==> config.mk <==
export PLATFORM = asap7
export DESIGN_NAME = uart_stream_flat
export DESIGN_NICKNAME = d
export VERILOG_FILES = /design/src/rtl/uart_stream_if.sv /design/src/rtl/uart_stream.sv /design/src/flat_wrapper.sv
export SDC_FILE = /design/constraint.sdc
export NUM_CORES = 1
export LEC_CHECK = 0
export BUFFER_PORTS_ARGS = -buffer_cell BUFx2_ASAP7_75t_R
export CAP_MARGIN = 30
export CORE_MARGIN = 1
export CORE_UTILIZATION = 33
export CORNER = BC
export DETAILED_ROUTE_END_ITERATION = 8
export GPL_TIMING_DRIVEN = 0
export PLACE_DENSITY = 0.51
export SYNTH_ARGS = -nofsm -noshare
export SYNTH_HDL_FRONTEND = slang
export SYNTH_SLANG_ARGS = --single-unit
==> constraint.sdc <==
# times in ps, capacitances in fF
create_clock -name clk -period 461 [get_ports clk]
set_clock_uncertainty 20 [all_clocks]
set_input_delay 92.2 -clock clk [delete_from_list [all_inputs] [get_ports clk]]
set_output_delay 92.2 -clock clk [all_outputs]
set_load 5 [all_outputs]
==> src/rtl/uart_stream_if.sv <==
// rtl/uart_stream_if.sv - stream-side handshake bundle for uart_stream
interface uart_stream_if #(
    parameter int DATA_BITS     = 8,
    parameter int TX_FIFO_DEPTH = 16
);
    localparam int CW = $clog2(TX_FIFO_DEPTH) + 1;

    logic [DATA_BITS-1:0] tx_data;
    logic                 tx_valid;
    logic                 tx_ready;
    logic [CW-1:0]        tx_count;
    logic                 tx_busy;
    logic [DATA_BITS-1:0] rx_data;
    logic                 rx_valid;
    logic                 rx_parity_err;
    logic                 rx_frame_err;

    // The UART core sits on the slave side: it accepts TX words, reports RX words
    modport slave (
        input  tx_data, tx_valid,
        output tx_ready, tx_count, tx_busy,
        output rx_data, rx_valid, rx_parity_err, rx_frame_err
    );

    modport master (
        output tx_data, tx_valid,
        input  tx_ready, tx_count, tx_busy,
        input  rx_data, rx_valid, rx_parity_err, rx_frame_err
    );
endinterface

==> src/rtl/uart_stream.sv <==
// rtl/uart_stream.sv - UART with TX FIFO and independent TX/RX state machines
module uart_stream #(
    parameter int DELAY_FRAMES  = 234,
    parameter int DATA_BITS     = 8,
    parameter int PARITY        = 0,
    parameter int STOP_BITS     = 1,
    parameter int TX_FIFO_DEPTH = 16
) (
    input  logic         clk,
    input  logic         rst,
    input  logic         uart_rx,
    output logic         uart_tx,
    uart_stream_if.slave bus
);
    localparam int AW = $clog2(TX_FIFO_DEPTH);
    localparam int CW = AW + 1;
    localparam int TW = $clog2(STOP_BITS * DELAY_FRAMES + 1);

    localparam logic [TW-1:0] BIT_LAST   = TW'(DELAY_FRAMES - 1);
    localparam logic [TW-1:0] HALF_LAST  = TW'(DELAY_FRAMES / 2 - 1);
    localparam logic [TW-1:0] STOP_LAST  = TW'(STOP_BITS * DELAY_FRAMES - 1);
    localparam logic [3:0]    DATA_LAST  = 4'(DATA_BITS - 1);
    localparam logic [CW-1:0] FIFO_FULL  = CW'(TX_FIFO_DEPTH);
    localparam logic          HAS_PARITY = (PARITY != 0);
    localparam logic          ODD_PARITY = (PARITY == 1);

    typedef enum logic [2:0] {TX_IDLE, TX_START, TX_DATA, TX_PARITY, TX_STOP} tx_state_t;
    typedef enum logic [2:0] {RX_IDLE, RX_START, RX_DATA, RX_PARITY, RX_STOP} rx_state_t;

    // ---------------- TX FIFO ----------------
    logic [DATA_BITS-1:0] r_mem [TX_FIFO_DEPTH];
    logic [AW-1:0]        r_wptr;
    logic [AW-1:0]        r_rptr;
    logic [CW-1:0]        r_count;

    logic                 w_tx_ready;
    logic                 w_push;
    logic                 w_pop;
    logic [DATA_BITS-1:0] w_head;
    logic                 w_head_parity;

    // ---------------- TX FSM ----------------
    tx_state_t            r_tx_state;
    logic [TW-1:0]        r_tx_cnt;
    logic [3:0]           r_tx_bit;
    logic [DATA_BITS-1:0] r_tx_shift;
    logic                 r_tx_par;
    logic                 r_uart_tx;
    logic                 r_tx_busy;

    // ---------------- RX ----------------
    logic                 r_sync1;
    logic                 r_sync2;
    logic                 w_rx;
    rx_state_t            r_rx_state;
    logic [TW-1:0]        r_rx_cnt;
    logic [3:0]           r_rx_bit;
    logic [DATA_BITS-1:0] r_rx_shift;
    logic                 r_rx_par;
    logic                 r_rx_hold;
    logic                 r_rx_valid;
    logic [DATA_BITS-1:0] r_rx_data;
    logic                 r_rx_perr;
    logic                 r_rx_ferr;

    assign w_tx_ready    = !rst && (r_count < FIFO_FULL);
    assign w_push        = bus.tx_valid && w_tx_ready;
    // A word leaves the FIFO either from idle or exactly at the end of STOP,
    // so back-to-back frames follow each other with no idle gap.
    assign w_pop         = (r_count != '0) &&
                           ((r_tx_state == TX_IDLE) ||
                            ((r_tx_state == TX_STOP) && (r_tx_cnt == STOP_LAST)));
    assign w_head        = r_mem[r_rptr];
    assign w_head_parity = (^w_head) ^ ODD_PARITY;
    assign w_rx          = r_sync2;

    // FIFO storage: written on every accepted push, no reset needed
    always_ff @(posedge clk) begin
        if (w_push) begin
            r_mem[r_wptr] <= bus.tx_data;
        end
    end

    // FIFO pointers and occupancy; push+pop together leaves the count unchanged
    always_ff @(posedge clk) begin
        if (rst) begin
            r_wptr  <= '0;
            r_rptr  <= '0;
            r_count <= '0;
        end else begin
            if (w_push) r_wptr <= r_wptr + AW'(1);
            if (w_pop)  r_rptr <= r_rptr + AW'(1);
            case ({w_push, w_pop})
                2'b10:   r_count <= r_count + CW'(1);
                2'b01:   r_count <= r_count - CW'(1);
                default: r_count <= r_count;
            endcase
        end
    end

    // TX FSM: line level is registered from the state, so it trails the state by one cycle
    always_ff @(posedge clk) begin
        if (rst) begin
            r_tx_state <= TX_IDLE;
            r_tx_cnt   <= '0;
            r_tx_bit   <= '0;
            r_tx_shift <= '0;
            r_tx_par   <= 1'b0;
            r_uart_tx  <= 1'b1;
            r_tx_busy  <= 1'b0;
        end else begin
            case (r_tx_state)
                TX_IDLE: begin
                    r_uart_tx <= 1'b1;
                    r_tx_busy <= 1'b0;
                    r_tx_cnt  <= '0;
                    if (w_pop) begin
                        r_tx_shift <= w_head;
                        r_tx_par   <= w_head_parity;
                        r_tx_state <= TX_START;
                    end
                end
                TX_START: begin
                    r_uart_tx <= 1'b0;
                    r_tx_busy <= 1'b1;
                    if (r_tx_cnt == BIT_LAST) begin
                        r_tx_cnt   <= '0;
                        r_tx_bit   <= '0;
                        r_tx_state <= TX_DATA;
                    end else begin
                        r_tx_cnt <= r_tx_cnt + TW'(1);
                    end
                end
                TX_DATA: begin
                    r_uart_tx <= r_tx_shift[0];
                    r_tx_busy <= 1'b1;
                    if (r_tx_cnt == BIT_LAST) begin
                        r_tx_cnt   <= '0;
                        r_tx_shift <= r_tx_shift >> 1;
                        if (r_tx_bit == DATA_LAST) begin
                            r_tx_state <= HAS_PARITY ? TX_PARITY : TX_STOP;
                        end else begin
                            r_tx_bit <= r_tx_bit + 4'd1;
                        end
                    end else begin
                        r_tx_cnt <= r_tx_cnt + TW'(1);
                    end
                end
                TX_PARITY: begin
                    r_uart_tx <= r_tx_par;
                    r_tx_busy <= 1'b1;
                    if (r_tx_cnt == BIT_LAST) begin
                        r_tx_cnt   <= '0;
                        r_tx_state <= TX_STOP;
                    end else begin
                        r_tx_cnt <= r_tx_cnt + TW'(1);
                    end
                end
                TX_STOP: begin
                    r_uart_tx <= 1'b1;
                    r_tx_busy <= 1'b1;
                    if (r_tx_cnt == STOP_LAST) begin
                        r_tx_cnt <= '0;
                        if (w_pop) begin
                            r_tx_shift <= w_head;
                            r_tx_par   <= w_head_parity;
                            r_tx_state <= TX_START;
                        end else begin
                            r_tx_state <= TX_IDLE;
                        end
                    end else begin
                        r_tx_cnt <= r_tx_cnt + TW'(1);
                    end
                end
                default: r_tx_state <= TX_IDLE;
            endcase
        end
    end

    // Two-flop synchronizer for the asynchronous serial input, idling high
    always_ff @(posedge clk) begin
        if (rst) begin
            r_sync1 <= 1'b1;
            r_sync2 <= 1'b1;
        end else begin
            r_sync1 <= uart_rx;
            r_sync2 <= r_sync1;
        end
    end

    // RX FSM: sample at bit midpoints, report word and flags at the first stop bit
    always_ff @(posedge clk) begin
        if (rst) begin
            r_rx_state <= RX_IDLE;
            r_rx_cnt   <= '0;
            r_rx_bit   <= '0;
            r_rx_shift <= '0;
            r_rx_par   <= 1'b0;
            r_rx_hold  <= 1'b0;
            r_rx_valid <= 1'b0;
            r_rx_data  <= '0;
            r_rx_perr  <= 1'b0;
            r_rx_ferr  <= 1'b0;
        end else begin
            r_rx_valid <= 1'b0;
            case (r_rx_state)
                RX_IDLE: begin
                    r_rx_cnt  <= '0;
                    r_rx_hold <= 1'b0;
                    if (!w_rx) r_rx_state <= RX_START;
                end
                RX_START: begin
                    if (r_rx_cnt == HALF_LAST) begin
                        r_rx_cnt <= '0;
                        r_rx_bit <= '0;
                        // A start bit that has gone high by its midpoint was a glitch
                        r_rx_state <= w_rx ? RX_IDLE : RX_DATA;
                    end else begin
                        r_rx_cnt <= r_rx_cnt + TW'(1);
                    end
                end
                RX_DATA: begin
                    if (r_rx_cnt == BIT_LAST) begin
                        r_rx_cnt   <= '0;
                        r_rx_shift <= {w_rx, r_rx_shift[DATA_BITS-1:1]};
                        if (r_rx_bit == DATA_LAST) begin
                            r_rx_state <= HAS_PARITY ? RX_PARITY : RX_STOP;
                        end else begin
                            r_rx_bit <= r_rx_bit + 4'd1;
                        end
                    end else begin
                        r_rx_cnt <= r_rx_cnt + TW'(1);
                    end
                end
                RX_PARITY: begin
                    if (r_rx_cnt == BIT_LAST) begin
                        r_rx_cnt   <= '0;
                        r_rx_par   <= w_rx;
                        r_rx_state <= RX_STOP;
                    end else begin
                        r_rx_cnt <= r_rx_cnt + TW'(1);
                    end
                end
                RX_STOP: begin
                    if (r_rx_hold) begin
                        // Break / framing error: wait for the line to recover
                        if (w_rx) begin
                            r_rx_hold  <= 1'b0;
                            r_rx_state <= RX_IDLE;
                        end
                    end else if (r_rx_cnt == BIT_LAST) begin
                        r_rx_cnt   <= '0;
                        r_rx_valid <= 1'b1;
                        r_rx_data  <= r_rx_shift;
                        r_rx_perr  <= HAS_PARITY && (((^r_rx_shift) ^ ODD_PARITY) != r_rx_par);
                        r_rx_ferr  <= !w_rx;
                        if (w_rx) r_rx_state <= RX_IDLE;
                        else      r_rx_hold  <= 1'b1;
                    end else begin
                        r_rx_cnt <= r_rx_cnt + TW'(1);
                    end
                end
                default: r_rx_state <= RX_IDLE;
            endcase
        end
    end

    assign uart_tx           = r_uart_tx;
    assign bus.tx_ready      = w_tx_ready;
    assign bus.tx_count      = r_count;
    assign bus.tx_busy       = r_tx_busy;
    assign bus.rx_data       = r_rx_data;
    assign bus.rx_valid      = r_rx_valid;
    assign bus.rx_parity_err = r_rx_perr;
    assign bus.rx_frame_err  = r_rx_ferr;
endmodule

==> src/flat_wrapper.sv <==
// flat-port wrapper written by rule: the top's interface ports become plain ports
module uart_stream_flat 
#(
    parameter int DELAY_FRAMES  = 234,
    parameter int DATA_BITS     = 8,
    parameter int PARITY        = 0,
    parameter int STOP_BITS     = 1,
    parameter int TX_FIFO_DEPTH = 16
)
  (clk, rst, uart_rx, uart_tx, bus_tx_data, bus_tx_valid, bus_tx_ready, bus_tx_count, bus_tx_busy, bus_rx_data, bus_rx_valid, bus_rx_parity_err, bus_rx_frame_err);
  uart_stream_if #(.DATA_BITS(DATA_BITS), .TX_FIFO_DEPTH(TX_FIFO_DEPTH)) bus_i ();
  input  logic clk;
  input  logic rst;
  input  logic uart_rx;
  output logic uart_tx;
  input wire logic [$bits(bus_i.tx_data)-1:0] bus_tx_data;
  input wire logic [$bits(bus_i.tx_valid)-1:0] bus_tx_valid;
  output wire logic [$bits(bus_i.tx_ready)-1:0] bus_tx_ready;
  output wire logic [$bits(bus_i.tx_count)-1:0] bus_tx_count;
  output wire logic [$bits(bus_i.tx_busy)-1:0] bus_tx_busy;
  output wire logic [$bits(bus_i.rx_data)-1:0] bus_rx_data;
  output wire logic [$bits(bus_i.rx_valid)-1:0] bus_rx_valid;
  output wire logic [$bits(bus_i.rx_parity_err)-1:0] bus_rx_parity_err;
  output wire logic [$bits(bus_i.rx_frame_err)-1:0] bus_rx_frame_err;
  assign bus_i.tx_data = bus_tx_data;
  assign bus_i.tx_valid = bus_tx_valid;
  assign bus_tx_ready = bus_i.tx_ready;
  assign bus_tx_count = bus_i.tx_count;
  assign bus_tx_busy = bus_i.tx_busy;
  assign bus_rx_data = bus_i.rx_data;
  assign bus_rx_valid = bus_i.rx_valid;
  assign bus_rx_parity_err = bus_i.rx_parity_err;
  assign bus_rx_frame_err = bus_i.rx_frame_err;
  uart_stream #(.DELAY_FRAMES(DELAY_FRAMES), .DATA_BITS(DATA_BITS), .PARITY(PARITY), .STOP_BITS(STOP_BITS), .TX_FIFO_DEPTH(TX_FIFO_DEPTH)) u_core (.clk(clk), .rst(rst), .uart_rx(uart_rx), .uart_tx(uart_tx), .bus(bus_i));
endmodule
* Yosys cells after proc, flatten, opt, wreduce, memory -nomap -nowiden
Memories as Yosys holds them, arrays and structs flattened. A register that Yosys moved wholly into a read port is not among the register bits.
Cells that the tools add are included.
W data, S select, Z words.
** Operators by class
- Reductions and logical operators :: 33
- Muxes and demuxes :: 51
- Bitwise gates (word level) :: 2
- Shift operators :: 0
- Multiply operators :: 0
- $add $sub $neg :: 8
- Div/mod/pow operators :: 0
- Eq/ne operators :: 30
- $lt $le $gt $ge :: 1
** Operators by type and width (number)
- $mux W8 :: 7
- $mux W3 :: 14
- $mux W4 :: 8
- $pmux W8 S4 :: 1
- $pmux W3 S5 :: 2
- $pmux W8 S3 :: 1
- $ne A2 B1 Y1 const B :: 9
- $add A4 B1 Y4 const B :: 4
- $add A8 B1 Y8 const B :: 2
- $eq A8 B8 Y1 const B :: 2
- $pmux W4 S2 :: 2
- $pmux W8 S2 :: 1
- $eq A3 B2 Y1 const B :: 4
- $reduce_and A6 Y1 :: 2
- $reduce_bool A2 Y1 :: 6
- $ne A2 B2 Y1 const B :: 5
- $pmux W5 S2 :: 1
- $mux W1 :: 9
- $eq A4 B3 Y1 const B :: 2
- $eq A8 B7 Y1 const B :: 1
- $reduce_and A4 Y1 :: 2
- $reduce_bool A4 Y1 :: 2
- $reduce_xor A8 Y1 :: 1
- $eq A3 B1 Y1 const B :: 2
- 22 further kinds :: 35
** Word-level totals
- Word-level logic and storage cells :: 146
- Register bits after elaboration :: 75
- Output and inout bits :: 19
- Memory bits (read-only) :: 0
- Memories kept :: 1
- RAM bits :: 128
- Input port bits :: 12
- Latch bits :: 0
** Memory list
- u_core.r_mem :: words 16, width 8, read ports 1, clocked after memory_dff 1, write ports 1, RTL line uart_stream.sv:31 : logic [DATA_BITS-1:0] r_mem [TX_FIFO_DEPTH];

* Depth between registers and ports, before layout
Gate-level depths: netlist of run 1.
- Depth after elaboration :: 7
- Mapped depth :: 14
- Depth with buffers taken out :: 14

* Worst setup path before layout of run 1
No wires, ideal clock.
- Path type :: register to register
- From :: register u_core.r_tx_cnt[0]
- To :: register u_core.r_count[3], in the netlist u_core.bus.tx_count[3]
- Setup slack :: 111.0 ps
- Data required time :: 426.0 ps
- Stages on the path, launching flop included :: 15
- Period minus slack after synthesis :: 350.0 ps
- Path buffers :: 0
- Arrival time :: 314.9 ps
- Library setup time :: 15.0 ps
- Path through :: DFFHQNx1 -> OR4x1 -> INVx1 -> AND5x2 -> NOR2x2 -> OR3x2 -> NOR2x1 -> FAx1 -> INVx1 -> FAx1 -> NAND2x1 -> NOR2x1 -> AO21x1 -> XNOR2x1 -> AND2x2
** Between the ends
- Word-level cells in the longest chain between the ends :: 6
- Elaborated cells between the ends (all ways) :: 8
- Classes of those cells :: eq/ne: 3; mux: 1; reduce/logical: 4
** RTL lines
- start: declaration :: RTL line uart_stream.sv:44 : logic [TW-1:0] r_tx_cnt;
- start signal: assignment :: RTL line uart_stream.sv:131 : r_tx_cnt <= r_tx_cnt + TW'(1);
- start signal: assignment :: RTL line uart_stream.sv:146 : r_tx_cnt <= r_tx_cnt + TW'(1);
- start signal: assignment :: RTL line uart_stream.sv:156 : r_tx_cnt <= r_tx_cnt + TW'(1);
- $eq A8 B8 Y1 (*) :: RTL line uart_stream.sv:72 : ((r_tx_state == TX_STOP) && (r_tx_cnt == STOP_LAST)));
- $logic_and A1 B1 Y1 (*) :: RTL line uart_stream.sv:72
- $logic_or A1 B1 Y1 (*) :: RTL line uart_stream.sv:71 : ((r_tx_state == TX_IDLE) ||
- $logic_and A1 B1 Y1 (*) :: RTL line uart_stream.sv:70 : assign w_pop = (r_count != '0) &&
- $eq A2 B1 Y1 / $eq A2 B2 Y1 (equally long branches) :: RTL line uart_stream.sv:93 : case ({w_push, w_pop})
- $pmux W5 S2 / $reduce_bool A2 Y1 (equally long branches)
- end signal: assignment :: RTL line uart_stream.sv:94 : 2'b10: r_count <= r_count + CW'(1);
- end signal: assignment :: RTL line uart_stream.sv:95 : 2'b01: r_count <= r_count - CW'(1);
- end signal: assignment :: RTL line uart_stream.sv:96 : default: r_count <= r_count;
- end: declaration :: RTL line uart_stream.sv:34 : logic [CW-1:0] r_count;
Mark *: on every way between the ends. The rest lies on a longest branch, timed or not.
A chain may end at the register's enable or synchronous reset.

* Worst setup path in the final report of run 1
Same ends and word-level chain as after synthesis.

==> impl_results.md, run 1 <==
* Status: finished, final reports clean
* Critical Path Max Stage Delay at 51 ps
* Req. time, crit path at 510 ps
* CP Class: register to register
* Worst r2r src: u_core.r_tx_cnt[0]
* Io pins at 31
* TritonCTS clock tree: built
* Cell internal pwr at around 1.5 mW
* CP max stage cell: DFFHQNx1
* Clock transition at the registers of the reported paths at 12 ps
* H-tree Lvls at 1
* Worst Hold Launch: u_core.r_sync1
* CTS sink count at 207
* Remaining global-route overflow at 0
* Post-synthesis adder-cell area fraction at 0.476%
* Largest family of logic cells by synthesized area: simple AND/OR/NAND/NOR gates
* Synth Flop Type: DFFHQNx1
* Switching share of power at 30.3%
* Max-cap violations at 0
* Routed Wire Length at a little over 3000 um
* R2r endpoint: u_core.bus.tx_count[3]
* Unrepaired setup endpoints after global routing: no
* Average size of a mapped cell at 0.128 sq um
* CP bufs+invs at 2
* Die X at 22.7 um
* WHS Endpoint: u_core.r_sync2
* Initial core utilization at between 30 and 40%
* Dpl hpwl at 2130 um
* Post-synthesis simple-gate area fraction at 25.9%
* Antenna diodes at 0
* Asr flop ratio synth at 0%
* R2R depth at 14
* Ys Warns at 1
* CTS Buffer Depth at 3
* Min setup slack post-route at 91.3 ps
* Gr usage total at around 7.3%
* Storage element area at 60.4 sq um
* Synth-to-Final Area Change at 9.22%
* Min-delay worst type: register to register
* Most frequent cells in the layout: DFFHQNx1, AO21x1, NOR2x1, BUFx2, AND2x2
* Seq pwr share at 38.8%
* Power per cell area at 14400 nW/um^2
* CP cell instances: OR4x1 > INVx1 > AND5x2 > NOR2x2 > OR3x2 > NOR2x1 > FAx1 > INVx1 > FAx1 > NAND2x1 > NOR2x1 > AO21x1 > XNOR2x1 > AND2x2
* Dpl ws at 88.7 ps
* Core region area at 423 sq um
* Final net count at ~1200
* Synthesized area at 141 sq um
* Worst skew pair latency at 74 ps
* # port buffers at 28
* Lkg Pwr at ~100 nW
* Combinational share of power at roughly a third
* Die height at 22.7 um
* Seq cells post-synth at between 200 and 250
* Die Area at slightly above 500 sq um
* DR vias at 9274
* Worst-margin pin slew at 58.7 ps
* Iter 0 DRT Violations at 163
* Number of hold buffers added after cts at 0
* Tcrit/Tclk final at between 80 and 90%
* Synthesized instance count at 1101
* Top delay family on crit path: simple AND/OR/NAND/NOR gates
* Pins over their slew limit at 0
* WHS Path Cells at 1
* Post-CTS Repair Setup Buffers at 0
* Vias in the first global route at 8382
* WL per Instance at 2.33 um
* Worst Path Arrival at 418 ps
* P_sw at 0.669 mW
* Compound-gate portion of the synthesized area at between 20% and 30%
* CTS Root Cell: BUFx4
* Share of cells above drive strength 1 at 28.4%
* Layout fillers at 2057
* First-pass GRT wire length at 4660 um
* Commonest non-fill, non-tap cell in the layout: DFFHQNx1
* DRT Pass-1 Iters at 4
* R2r setup slk at 91 ps
* Number of gates resized after cts at 0
* Levels on crit path at 14
* Largest net degree at the start of global routing at 13
* Clk pwr share at 27.1%
* Final ANT Viol Nets at 0
* Crit end category: register
* Setup violations, final at 0
* Post-Route Setup TNS at 0 ps
* Worst Path Max Fanout at 7
* Multi-input gate area at between 70 and 80 sq um
* Sequential area share after synthesis at 42.9%
* Synth cell types at 40
* Row Count at 76
* Vias per inst at 7.00
* GP Congestion at 0.565
* Syn nets at 1115
* CTS Buf Count at 26
* Final worst path period need at roughly 370 ps
* Max frequency at 2700 MHz
* Final Hold Viols at 0
* XOR/XNOR share of the synthesized area at 2.23%
* Residual DRC count at 0
* Critical Path Source Type: register
* Max_slew headroom at between 80% and 90%
* Worst vdd ir at 0.00513 V
[logic make-up after synthesis]
kind of cell    Yosys count
buf+inv                 153
other cells               1
compound gates          311
xor+xnor                 19
flops                   207
fa+ha+maj                 4
simple gates            406
[flip-flops by register name, indices dropped and copies added, names as in the netlist, 3 cells and up, named ones only]
register / cells
u_core.r_tx_shift: 8
u_core.r_rx_bit: 4
u_core.r_rptr: 4
u_core.r_mem: 128
u_core.r_rx_shift: 8
u_core.r_tx_cnt: 8
u_core.r_wptr: 4
u_core.bus.tx_count: 5
u_core.r_tx_bit: 4
u_core.r_rx_cnt: 8
u_core.r_tx_state: 3
u_core.bus.rx_data: 8
u_core.r_rx_state: 3
[synth_stat cells (6+ instances only)]
| cell | number | area (sq um) |
|---|---|---|
| AND2x2 | 94 | 8.22 |
| AND3x1 | 36 | 3.15 |
| AO21x1 | 204 | 17.8 |
| AO22x1 | 30 | 3.94 |
| AOI21x1 | 9 | 1.05 |
| BUFx2 | 60 | 4.37 |
| BUFx3 | 17 | 1.49 |
| DFFHQNx1 | 207 | 60.4 |
| INVx1 | 73 | 3.19 |
| NAND2x1 | 51 | 4.46 |
| NOR2x1 | 158 | 13.8 |
| OA211x2 | 38 | 4.43 |
| OA21x2 | 17 | 1.74 |
| OAI21x1 | 6 | 0.700 |
| OR2x2 | 11 | 0.962 |
| OR3x1 | 31 | 2.71 |
| OR4x1 | 8 | 0.816 |
| XNOR2x1 | 6 | 1.05 |
| XNOR2x2 | 10 | 1.60 |
[through the flow]
stage                     util, %  total power, mW  instances  instance area, sq um  hold WS (ps)
after floorplan                 -             1.53       1101                   141          10.4
after global placement       34.8             1.63       1281                   147          10.5
after detailed placement     34.8             1.64       1281                   147          10.8
after CTS                    36.3             2.23       1325                   154          7.32
after global routing         36.3             2.29       1325                   154          5.38
final                        36.3             2.21       1325                   154          11.1
[power groups by stage]
stage	clock network, mW	logic, mW	registers, mW
after floorplan	0	0.656	0.875
after global placement	0	0.755	0.880
after detailed placement	0	0.756	0.880
after CTS	0.611	0.758	0.858
after global routing	0.636	0.792	0.860
final	0.600	0.753	0.857
[worst reg2reg max path: cells and delay by family (launching register included)]
| family | cells | stage delay (ps) |
|---|---|---|
| flops | 1 | 51 |
| buf+inv | 2 | 24 |
| compound gates | 1 | 19 |
| simple gates | 8 | 185 |
| xor+xnor | 1 | 15 |
| fa+ha+maj | 2 | 49 |
[metal layers]
| layer | up-vias | GRT usage [%] | routed length (um) |
|---|---|---|---|
| M1 | 3764 | - | - |
| M7 | - | 0 | 0 |
| M6 | 0 | 0 | 0 |
| M3 | 320 | 13.9 | 1420 |
| M4 | 55 | 1.68 | 192 |
| M2 | 5135 | 18.6 | 1420 |
| M5 | 0 | 1.23 | 61 |
[worst max-delay path by stage]
| stage | slack (ps) | to | startpoint |
|---|---|---|---|
| floorplan | 111 | u_core.bus.tx_count[3] | u_core.r_tx_cnt[0] |
| CTS | 91 | u_core.bus.tx_count[3] | u_core.r_tx_cnt[0] |
| detailed placement | 89 | u_core.bus.tx_count[3] | rst |
| global route | 78 | u_core.bus.tx_count[3] | u_core.r_tx_cnt[0] |
| global placement | 90 | u_core.bus.tx_count[3] | u_core.r_tx_cnt[0] |
| finish | 91 | u_core.bus.tx_count[3] | u_core.r_tx_cnt[0] |
[area by class of cell]
class	count	area share [%]
repair buffers	28	1.33
flip-flops and latches	207	39.2
tie cells	1	0.0284
plain buffers	78	3.91
inverters	75	2.15
clock inverters	2	0.0948
multi-input cells	740	46.2
clock buffers	42	4.14
well taps	152	2.88
(Power assumes the default switching activity.)
==> run 2: changes to the inputs <==
--- a/config.mk
+++ b/config.mk
@@ -5,6 +5,7 @@
 export SDC_FILE = /design/constraint.sdc
 export NUM_CORES = 1
 export LEC_CHECK = 0
+export ABC_AREA = 1
 export BUFFER_PORTS_ARGS = -buffer_cell BUFx2_ASAP7_75t_R
 export CAP_MARGIN = 30
 export CORE_MARGIN = 1
==> constraint.sdc (replaced) <==
# times in ps, capacitances in fF
create_clock -name clk -period 363 [get_ports clk]
set_clock_uncertainty 20 [all_clocks]
set_input_delay 72.6 -clock clk [delete_from_list [all_inputs] [get_ports clk]]
set_output_delay 72.6 -clock clk [all_outputs]
set_load 5 [all_outputs]
==> run 2 against run 1 <==
Worst setup slack got worse by 46 ps. Global-route usage is 0.30 points higher. Sequential cell count unchanged. Synthesized cell count rose by 4.7%. Non-clock buffer count shrank 3. Maximum frequency rose by 16%. Final area is 6.1% higher. First-iteration DRC count is 3.7% higher. Critical path type unchanged. Largest cell class unchanged.
==> impl_results.md, run 2 <==
* Status: finished, final reports clean
* Worst r2r src: u_core.bus.tx_count[3]
* Lkg Pwr at 109 nW
* WL per Instance at roughly 2.4 um
* Critical Path Max Stage Delay at 47 ps
* Power per cell area at ~20000 nW/um^2
* Die Area at 540 sq um
* CTS sink count at 207
* Worst skew pair latency at 75 ps
* Initial core utilization at 33.4%
* Ys Warns at 1
* R2R depth at 12
* Core region area at approximately 450 sq um
* Final worst path period need at ~320 ps
* Critical Path Source Type: register
* Max frequency at 3150 MHz
* Max-cap violations at 0
* Die height at 23.2 um
* Largest net degree at the start of global routing at 13
* Die X at 23.2 um
* CTS Buffer Depth at 3
* CTS Buf Count at 26
* Routed Wire Length at 3370 um
* Final net count at 1234
* Worst Path Max Fanout at 5
* Final ANT Viol Nets at 0
* Synthesized area at 149 sq um
* First-pass GRT wire length at 5050 um
* DRT Pass-1 Iters at 3
* Io pins at 31
* M2 wire length at 1580 um
* Synthesized instance count at 1153
* Seq cells post-synth at 207
* M3 WL at approximately 1600 um
* Most flop-heavy register: u_core.r_mem
* Iter 0 DRT Violations at about 170
* R2r endpoint: u_core.bus.tx_count[3]
* M4 Routed Length at 175 um
* Crit end category: register
* Synth top cells by count: NAND2x1, DFFHQNx1, OA21x2, INVx1, AOI21x1
* Dpl hpwl at approximately 2300 um
* Antenna diodes at 0
* Worst Hold Launch: rst
* # port buffers at 28
* CP max stage cell: DFFHQNx1
* Average size of a mapped cell at 0.129 sq um
* GP Congestion at 0.563
* Sequential area share after synthesis at 40.5%
* Most frequent cells in the layout: NAND2x1, DFFHQNx1, OA21x2, INVx1, AOI21x1
* Max_slew headroom at about three quarters
* Post-synth top area share at 40.5%
* Synth-to-Final Area Change at 9.50%
* Final Util at 36.6%
* Most numerous cell in the Yosys netlist: NAND2x1
* Post-CTS Repair Setup Buffers at 0
* Req. time, crit path at 412 ps
* H-tree Lvls at 1
* Synth Flop Type: DFFHQNx1
* Number of flip-flops in the largest register at 128
* Setup violations, final at 0
* Vias in the first global route at slightly below 9000
* Vias per inst at about 7
* Min-delay worst type: primary input to register
* Clock transition at the registers of the reported paths at around 12 ps
* Worst Path Arrival at 366 ps
* R2r setup slk at 45 ps
* Number of gates resized after cts at 0
* Worst vdd ir at 0.00705 V
* Largest cells by area after synthesis: DFFHQNx1, NAND2x1, OA21x2
* Syn nets at 1167
* Commonest non-fill, non-tap cell in the layout: NAND2x1
* Final Hold Viols at 0
* CTS Root Cell: BUFx4
* Post-Route Setup TNS at 0 ps
* Unrepaired setup endpoints after global routing: no
* Synth cell types at 40
* Asr flop ratio synth at 0%
* CP Class: register to register
* Gr usage total at 7.55%
* TritonCTS clock tree: built
* Residual DRC count at 0
* Post-synth top area cell: DFFHQNx1
* Tcrit/Tclk final at about 90%
* WHS Endpoint: u_core.r_rptr[0]
* Worst-margin pin slew at 83.9 ps
* Remaining global-route overflow at 0
* DR vias at 9732
* WHS Path Cells at 3
* CP cell instances: INVx1 > OR5x1 > AND2x2 > NAND2x2 > NOR2x2 > FAx1 > INVx1 > FAx1 > XNOR2x2 > NOR3x1 > AO21x1 > OA21x2
* Pins over their slew limit at 0
* Share of cells above drive strength 1 at 29.5%
* Row Count at 78
==> run 2: cells by family after synthesis <==
family          synth area share (%)
fa+ha+maj                      0.274
other cells                   0.0294
compound gates                  27.1
buf+inv                         7.52
flops                           40.5
simple gates                    23.0
xor+xnor                        1.56
==> run 2: cell type report <==
cell class	instances	area (sq um)
sequential	207	60.4
clock buffer	43	6.69
inverter	109	4.88
fill	2207	283
clock inverter	1	0.0729
timing repair buffer	39	2.84
multi-input combinational	772	77.4
tie	1	0.0437
tap	156	4.55
buffer	64	6.31
==> run 2: worst max-delay path: cells and delay by family (launching register included) <==
family          cells  cell delay (ps)
compound gates      2               29
xor+xnor            1               30
fa+ha+maj           2               44
buf+inv             2               31
flops               1               47
simple gates        5              107
==> run 2: power breakdown <==
part	internal, mW	switching [mW]	leakage [nW]	total [mW]
Sequential	1.04	0.0770	29.8	1.12
Combinational	0.559	0.734	73.4	1.29
Clock	0.465	0.323	5.77	0.789
Total	2.07	1.13	109	3.20
==> run 2: metal layers <==
metal | part of all wire (%) | vias to the layer above | GRT usage (%)
M5 | 1.7 | 0 | 1.25
M3 | 46 | 273 | 14.6
M6 | 0 | 0 | 0
M2 | 47 | 5507 | 19.6
M7 | 0 | - | 0
M4 | 5.2 | 57 | 1.40
M1 | - | 3895 | -
==> run 2: worst max-delay path by stage <==
| stage | start | endpoint | slack (ps) | depth (start not counted) |
|---|---|---|---|---|
| after CTS | u_core.bus.tx_count[3] | u_core.bus.tx_count[3] | 42 | 12 |
| final | u_core.bus.tx_count[3] | u_core.bus.tx_count[3] | 45 | 12 |
| after floorplan | u_core.bus.tx_count[3] | u_core.bus.tx_count[3] | 46 | 12 |
| after global placement | u_core.bus.tx_count[3] | u_core.bus.tx_count[3] | 41 | 12 |
| after global routing | u_core.bus.tx_count[3] | u_core.bus.tx_count[3] | 33 | 12 |
| after detailed placement | u_core.bus.tx_count[3] | u_core.bus.tx_count[3] | 39 | 12 |
==> run 2: repair_timing <==
item                                    in CTS  in global routing
hold buffers                                 9                  2
endpoints found under the hold margin       25                  2
endpoints found under the setup margin       0                  0
==> run 2: per-stage QoR <==
step | worst slack (ps) | area, sq um | cells | total power [mW] | hold slack, ps
final | 45.4 | 163 | 1392 | 3.20 | 9.05
after detailed placement | 38.6 | 156 | 1337 | 2.44 | 11.8
after CTS | 42.5 | 163 | 1390 | 3.22 | 1.76
after global placement | 41.3 | 156 | 1337 | 2.44 | 11.9
after global routing | 33.5 | 163 | 1392 | 3.31 | 4.47
after floorplan | 45.8 | 149 | 1153 | 2.27 | 10.4
==> run 3: changes to the inputs <==
--- a/config.mk
+++ b/config.mk
@@ -14,6 +14,7 @@
 export DETAILED_ROUTE_END_ITERATION = 8
 export GPL_TIMING_DRIVEN = 0
 export PLACE_DENSITY = 0.51
+export REMOVE_ABC_BUFFERS = 1
 export SYNTH_ARGS = -nofsm -noshare
 export SYNTH_HDL_FRONTEND = slang
 export SYNTH_SLANG_ARGS = --single-unit
==> run 3 against run 2 <==
Register-to-register slack got worse by 21 ps. Sequential power about the same. Sequential cell count unchanged. Largest power group unchanged.
==> impl_results.md, run 3 (synthesis results as in run 2) <==
* Status: finished, final reports clean
* Min-delay worst type: primary input to register
* Clock transition at the registers of the reported paths at between 10 and 15 ps
* Most flop-heavy register: u_core.r_mem
* Max_slew headroom at 56.0%
* Top delay family on crit path: simple AND/OR/NAND/NOR gates
* CTS sink count at 207
* Gr usage total at 6.42%
* Row Count at 78
* Power per cell area at 19400 nW/um^2
* Setup violations, final at 0
* Levels on crit path at 7
* Vias per inst at between 6 and 7
* Post-Route Setup TNS at 0 ps
* Cell repeated most along the worst path: NAND2x1
* Clk pwr share at 23.8%
* Dpl hpwl at 1780 um
* Die X at 23.2 um
* CP bufs+invs at 2
* Worst-margin pin slew at 141 ps
* Die height at 23.2 um
* Cell internal pwr at 1.97 mW
* Io pins at 31
* # port buffers at 29
* Residual DRC count at 0
* Final worst path period need at ~350 ps
* Final hold slack at 8.98 ps
* Share of cells above drive strength 1 at 25.7%
* Routed Wire Length at 2870 um
* Switching share of power at 35.5%
* Critical Path Max Stage Delay at between 60 and 70 ps
* Remaining global-route overflow at 0
* Most frequent cells in the layout: NAND2x1, DFFHQNx1, OA21x2, INVx1, AOI21x1
* Unrepaired setup endpoints after global routing: no
* P_sw at 1.08 mW
* Final Hold Viols at 0
* Worst Path Max Fanout at 42
* Core region area at 446 sq um
* Largest net degree at the start of global routing at 57
* TritonCTS clock tree: built
* Layout fillers at 2077
* Combinational share of power at 38.9%
* CP max stage cell: INVx2
* Vias in the first global route at 8293
* Critical Path Start: rst
* CP Class: primary input to register
* DRT Pass-1 Iters at 4
* Multi-input gate area at 77.4 sq um
* Initial core utilization at roughly 33%
* CP cell instances: BUFx2 > INVx2 > AND3x4 > NAND2x1 > NOR2x1 > NAND2x1 > OA21x2
* CTS Buffer Depth at 3
* R2r endpoint: u_core.r_tx_par
* R2r setup slk at 24 ps
* Die Area at around 540 sq um
* DR vias at 9201
* Crit end category: register
* Final ANT Viol Nets at 0
* Seq pwr share at 37.3%
* GP Congestion at 0.533
* Storage element area at 60.4 sq um
* Number of flip-flops in the largest register at around 130
* H-tree Lvls at 1
* Synth-to-Final Area Change at 5.44%
* Dpl ws at -59.8 ps
* Lkg Pwr at 102 nW
* Worst Path Arrival at 390 ps
* R2R depth at 10
* Worst skew pair latency at 75 ps
* Tcrit/Tclk final at 95.1%
* CTS Root Cell: BUFx4
* Pins over their slew limit at 0
* Req. time, crit path at about 410 ps
* Iter 0 DRT Violations at 162
* Final net count at 1168
* Critical Path End: u_core.r_mem[14][4]
* Critical Path Source Type: primary input
* Antenna diodes at 0
* Commonest non-fill, non-tap cell in the layout: NAND2x1
* Non-filler instance count after layout at 1325
* First-pass GRT wire length at around 4400 um
* Placed insts at between 1000 and 1500
* Total Power at 3.05 mW
* CTS Buf Count at 26
* Worst vdd ir at ~0.0098 V
* Max frequency at 2900 MHz
* Max-cap violations at 0
* WL per Instance at 2.17 um
* Min setup slack post-route at 17.8 ps
-- run 3: worst min-delay path by stage --
stage	from	endpoint	slack, ps	depth (start not counted)
after global routing	bus_tx_data[6]	u_core.r_mem[6][6]	3	2
after floorplan	u_core.r_sync1	u_core.r_sync2	10	1
after global placement	u_core.r_sync1	u_core.r_sync2	11	1
final	bus_tx_data[6]	u_core.r_mem[6][6]	9	2
after detailed placement	u_core.r_sync1	u_core.r_sync2	11	1
after CTS	uart_rx	u_core.r_sync1	0.4	3
-- run 3: area by class of cell --
class,instances,area share [%]
repair buffers,37,2.21
clock buffers,42,3.82
multi-input cells,772,49.3
well taps,156,2.90
flip-flops and latches,207,38.5
inverters,109,3.27
tie cells,1,0.0278
clock inverters,1,0.0650
-- run 3: power groups by stage --
stage / registers [mW] / clock network (mW) / logic (mW)
after floorplan: 1.21 / 0 / 1.02
after global routing: 1.15 / 0.765 / 1.25
after detailed placement: 1.18 / 0 / 1.17
after CTS: 1.15 / 0.738 / 1.18
after global placement: 1.24 / 0 / 1.18
final: 1.14 / 0.725 / 1.19
-- run 3: per-stage QoR --
step	util (%)	area, sq um
2_1_floorplan	-	143
3_3_place_gp	33.5	149
3_5_place_dp	33.7	150
4_1_cts	35.1	157
5_1_grt	35.2	157
6_report	35.2	157
-- run 3: metal layers --
metal | vias to the layer above | GRT usage (%) | routed length, um
M3 | 259 | 11.8 | 1270
M6 | 0 | 0 | 0
M5 | 0 | 1.19 | 68
M4 | 47 | 1.34 | 146
M2 | 5133 | 17.0 | 1390
M7 | - | 0 | 0
M1 | 3762 | - | -
-- run 3: what timing repair did --
action | 4_1_cts | 5_1_grt
pin swaps | 0 | 0
setup endpoints to repair | 1 | 1
resized for setup | 3 | 5
hold buffers | 2 | 1
endpoints found under the hold margin | 2 | 1
setup buffers | 0 | 2
cloned | 0 | 0
